[src/rtl/mem_port.sv]
// mem_port: word-access sequencer between the multicycle datapath and a
// single-port, variable-latency unified memory. One access per request,
// req/ack handshake, alignment check and a wait-cycle timeout. Read data
// lands in MDR, and also in IR for instruction fetches.
//
// state | meaning
// IDLE  | waiting for start; alignment checked here
// REQ   | mem_req high, waiting for mem_ack or timeout
// DONE  | one-cycle done pulse after a successful access
// ERR   | one-cycle err pulse after misalignment or timeout
module mem_port #(
   parameter int TIMEOUT = 15
) (
   input  logic        clk,
   input  logic        reset,
   input  logic        start,
   input  logic        we,
   input  logic        fetch,
   input  logic [31:0] addr,
   input  logic [31:0] wdata,
   output logic        mem_req,
   output logic        mem_we,
   output logic [31:0] mem_addr,
   output logic [31:0] mem_wdata,
   input  logic        mem_ack,
   input  logic [31:0] mem_rdata,
   output logic [31:0] instr,
   output logic [5:0]  op,
   output logic [5:0]  funct,
   output logic [31:0] mdr,
   output logic        busy,
   output logic        done,
   output logic        err
);

   localparam int CW = $clog2(TIMEOUT + 1);

   typedef enum logic [1:0] {
      IDLE = 2'd0,
      REQ  = 2'd1,
      DONE = 2'd2,
      ERR  = 2'd3
   } state_t;

   state_t         state;
   logic           req_fetch;
   logic [CW-1:0]  cnt;
   logic [CW-1:0]  cnt_next;

   assign cnt_next = cnt + CW'(1);

   // Outputs are decoded from the registered state only, so neither start
   // nor mem_ack has a combinational path to them.
   assign mem_req = (state == REQ);
   assign done    = (state == DONE);
   assign err     = (state == ERR);
   assign busy    = (state != IDLE);
   assign op      = instr[31:26];
   assign funct   = instr[5:0];

   // Sequencer: request latching, wait counting, IR/MDR capture.
   always_ff @(posedge clk or posedge reset) begin
      if (reset) begin
         state     <= IDLE;
         mem_we    <= 1'b0;
         mem_addr  <= '0;
         mem_wdata <= '0;
         req_fetch <= 1'b0;
         cnt       <= '0;
         instr     <= '0;
         mdr       <= '0;
      end else begin
         case (state)
            IDLE: begin
               if (start) begin
                  if (addr[1:0] == 2'b00) begin
                     mem_we    <= we;
                     mem_addr  <= addr;
                     mem_wdata <= wdata;
                     // A fetch flag on a write is meaningless; drop it here
                     // so the capture logic only has to look at one bit.
                     req_fetch <= fetch & ~we;
                     cnt       <= '0;
                     state     <= REQ;
                  end else begin
                     state <= ERR;
                  end
               end
            end
            REQ: begin
               if (mem_ack) begin
                  if (!mem_we) begin
                     mdr <= mem_rdata;
                     if (req_fetch) instr <= mem_rdata;
                  end
                  state <= DONE;
               end else begin
                  // Counter stops at TIMEOUT because the state leaves REQ.
                  cnt <= cnt_next;
                  if (cnt_next == CW'(TIMEOUT)) state <= ERR;
               end
            end
            DONE:    state <= IDLE;
            ERR:     state <= IDLE;
            default: state <= IDLE;
         endcase
      end
   end

endmodule
[config.mk]
export PLATFORM = ihp-sg13g2
export DESIGN_NAME = mem_port
export DESIGN_NICKNAME = d
export VERILOG_FILES = /design/src/rtl/mem_port.sv
export SDC_FILE = /design/constraint.sdc
export NUM_CORES = 1
export LEC_CHECK = 0
export ABC_AREA = 1
export BUFFER_PORTS_ARGS = -buffer_cell sg13g2_buf_2
export CORE_ASPECT_RATIO = 1.5
export CORE_MARGIN = 20
export CORE_UTILIZATION = 53
export DETAILED_ROUTE_END_ITERATION = 7
export GPL_TIMING_DRIVEN = 0
export HOLD_SLACK_MARGIN = 0.08
export PLACE_DENSITY = 0.88
export SLEW_MARGIN = 20
export SYNTH_ARGS = -nofsm -noshare
export SYNTH_HDL_FRONTEND = slang
export SYNTH_SLANG_ARGS = --single-unit
[constraint.sdc]
create_clock -name clk -period 8.15 [get_ports clk]
set_clock_uncertainty 0.1 [all_clocks]
set_input_delay 1.63 -clock clk [delete_from_list [all_inputs] [get_ports clk]]
set_output_delay 1.63 -clock clk [all_outputs]
set_load 0.02 [all_outputs]
==> flow_metrics.py <==
metrics = {
    "synthesis": {
        "yosysSeqAreaShare_pct": 67.4,
        "synthTopCellsByArea": "dfrbpq_1 67%, mux2_1 11%, o21ai_1 5.9%",
        "syn_inst": 445,
        "yosysWarningCount": 1,
        "synth_common_cells": "136 x dfrbpq_1, 78 x nand2_1, 64 x o21ai_1",
        "yosysMostFrequentCell": "dfrbpq_1",
        "synth.top_cell.area_share_pct": 67.4,
        "syn_nets": 547,
        "synthDistinctLibCells": 20,
        "synthFlopType": "dfrbpq_1",
        "synth_area_mm2": 0.00989,
        "ys_ff_latch": 136,
        "yosysTopAreaCell": "dfrbpq_1",
        "avgSynthCellArea_um2": 22.2,
    },
    "drt": {
        "vias": 4613,
        "vias_per_cell": 5.82,
        "drtIter0Drc": 349,
        "wl_mm": 25.9,
        "drc": 0,
        "post_drt_wl_per_cell_um": 32.8,
        "postRouteAntennaNets": 0,
        "firstDrtPassIters": 5,
    },
    "global_routing": {
        "grt_usage_pct": 11.1,
        "antenna_found_initial": 0,
        "grt_pass1_vias": 4709,
        "grt_start_max_net_pins": 17,
        "grt-ovfl-total": 0,
        "grt_pass1_wl_mm": 38.4,
    },
    "cells_and_area": {
        "layout.nets": 888,
        "multiInputGateArea_mm2": 0.00253,
        "syn_to_final_growth_pct": 41.4,
        "antenna_cells": 0,
        "final_util_pct": 77.3,
        "seqCellArea_mm2": 0.00666,
        "drive_gt1_share_pct": 40.5,
        "nFillCells": 649,
    },
    "clocking": {
        "postCtsSetupRepairBufs": 0,
        "cts_tree": "built",
        "cts.sinks": 136,
        "cts_resized": 0,
        "clk_latency_ns": 0.36,
        "cts.htree.levels": 5,
        "hold_buffers": 0,
        "numCtsBuffers": 49,
        "clockBufferDepth": 3,
        "cts.clk_slew.worst_paths_ns": 0.03,
        "cts_root_buffer": "buf_8",
    },
    "timing": {
        "drv_slew": 0,
        "tns_ns": 0,
        "relSlewSlack_pct": 87.9,
        "drv_fanout": 1,
        "fin_crit_sh_pct": 32.5,
        "hold_viol_final": 0,
        "hold_slack_ns": 0.175,
        "rsz0062_at_grt": "false",
        "setup_viol": 0,
        "tightest_slew_ns": 0.303,
        "fin_crit_ns": 2.65,
        "fmax_mhz": 378,
    },
    "setup_path": {
        "rrSetupSlack_ns": 6.53,
        "crit_path_max_incr_delay_ns": 0.24,
        "timing.rr.start": "state[0]",
        "crit_type": "reg2out",
        "cp_cell_sequence": "inv_4, nor2_2, buf_2",
        "cp_max_fo": 6,
        "startpoint": "state[0]",
        "slowest_stage": "dfrbpq_1",
        "end_kind": "output port",
        "cp_data_required_time_ns": 6.42,
        "worstPathArrival_ns": 0.92,
        "r2r-end": "instr[13]",
        "reg2regPathDepth": 8,
        "critPathLaunchType": "flop",
    },
    "pwr": {
        "p_switching_uw": 714,
        "p_int_mw": 2.14,
        "powerDensity_mw_per_mm2": 204,
        "pwr-share-clk_pct": 28.9,
        "power_frac_seq_pct": 48.2,
        "p_leak_nw": 401,
        "ir_worst_vdd_v": 0.00186,
        "power_frac_comb_pct": 22.9,
        "netSwitchingFraction_pct": 25.0,
    },
    "floorplan": {
        "fp.dieH_um": 207,
        "core_mm2": 0.0181,
        "start_util_pct": 54.7,
        "die_x_um": 152,
        "well_tap_count": 0,
        "dieArea_mm2": 0.0314,
        "rows": 43,
        "io_pins": 247,
    },
    "outcome": {
        "violations": "fanout limit",
        "outcome": "finished, violations left",
    },
    "job": {
        "cap_violations": 0,
    },
    "min_path": {
        "min_path_type": "reg2reg",
        "holdPathStages": 1,
        "min_from": "mem_addr[0]",
        "min_to": "mem_addr[0]",
    },
    "place": {
        "post-dp-hpwl_mm": 20.2,
        "gp_congestion": 0.619,
        "port_buffers": 246,
    },
}
==> registers in the layout, indices dropped and copies added (netlist names) <==
name	flops
cnt	4
instr	32
mdr	32
mem_addr	32
mem_wdata	32
mem_we	1
req_fetch	1
state	2
==> cell type report <==
class	count	area share, %
sequential	136	47.6
timing repair buffer	290	18.2
multi-input combinational	231	18.1
clock buffer	49	10.8
buffer	34	3.26
clock inverter	8	0.311
inverter	44	1.75
==> cells by family (layout without fill, tap and decap cells) <==
group           count (synthesis)  after routing  synth area share, %
flops                         136            136                 67.4
mux                            62             62                 11.4
buf+inv                        78            425                 7.08
compound gates                 69             69                 6.35
simple gates                  100            100                 7.85
==> power groups by stage <==
stage / combinational [mW] / sequential, mW / clock (mW)
6_report: 0.655 / 1.38 / 0.827
5_1_grt: 0.698 / 1.40 / 0.863
4_1_cts: 0.661 / 1.38 / 0.829
3_5_place_dp: 0.652 / 1.38 / 0
3_3_place_gp: 0.628 / 1.38 / 0
2_1_floorplan: 0.201 / 1.51 / 0
==> stage by stage <==
stage	setup WS, ns	cells	area, um^2	power (mW)
global route	5.44	792	14000	2.96
detailed placement	5.14	735	12400	2.03
finish	5.50	792	14000	2.86
global placement	3.15	691	12100	2.00
floorplan	3.89	445	9890	1.71
CTS	5.48	792	14000	2.87
==> layout by cell type, fill, tap and decap left out <==
master / Yosys / routed
buf_8: 6 / 39
nor2_2: 2 / 2
mux2_1: 62 / 62
o21ai_1: 64 / 64
buf_1: 12 / 56
nand3_1: 8 / 8
nand3b_1: 1 / 1
nor2_1: 4 / 4
nand2_1: 78 / 78
dfrbpq_1: 136 / 136
a21oi_1: 4 / 4
inv_4: 1 / 1
and2_1: 2 / 2
nand2b_1: 2 / 2
buf_4: 15 / 15
nor3_2: 1 / 1
buf_2: 1 / 247
buf_16: 0 / 16
a22oi_1: 1 / 1
inv_1: 43 / 51
nand4_1: 2 / 2
==> routing by layer <==
layer	global-route usage, %	routed length, um	vias up
Metal5	0	25	-
Metal3	15.5	10600	138
Metal4	0	799	2
Metal1	-	-	2264
Metal2	31.2	14600	2209
==> critical path, delay by kind of cell (launching register included) <==
kind	cells	cell delay, ns
buffers and inverters	2	0.20
flip-flops	1	0.24
AND/OR/NAND/NOR	1	0.13
==> worst max path at each step <==
| stage | endpoint | slack, ns | depth (start not counted) |
|---|---|---|---|
| global route | mem_req | 5.44 | 3 |
| global placement | mem_wdata[4] | 3.15 | 2 |
| CTS | mem_req | 5.48 | 3 |
| detailed placement | mem_wdata[10] | 5.14 | 6 |
| finish | mem_req | 5.50 | 3 |
| floorplan | cnt[0] | 3.89 | 1 |
Note: power is estimated with default switching activity, not from simulation.
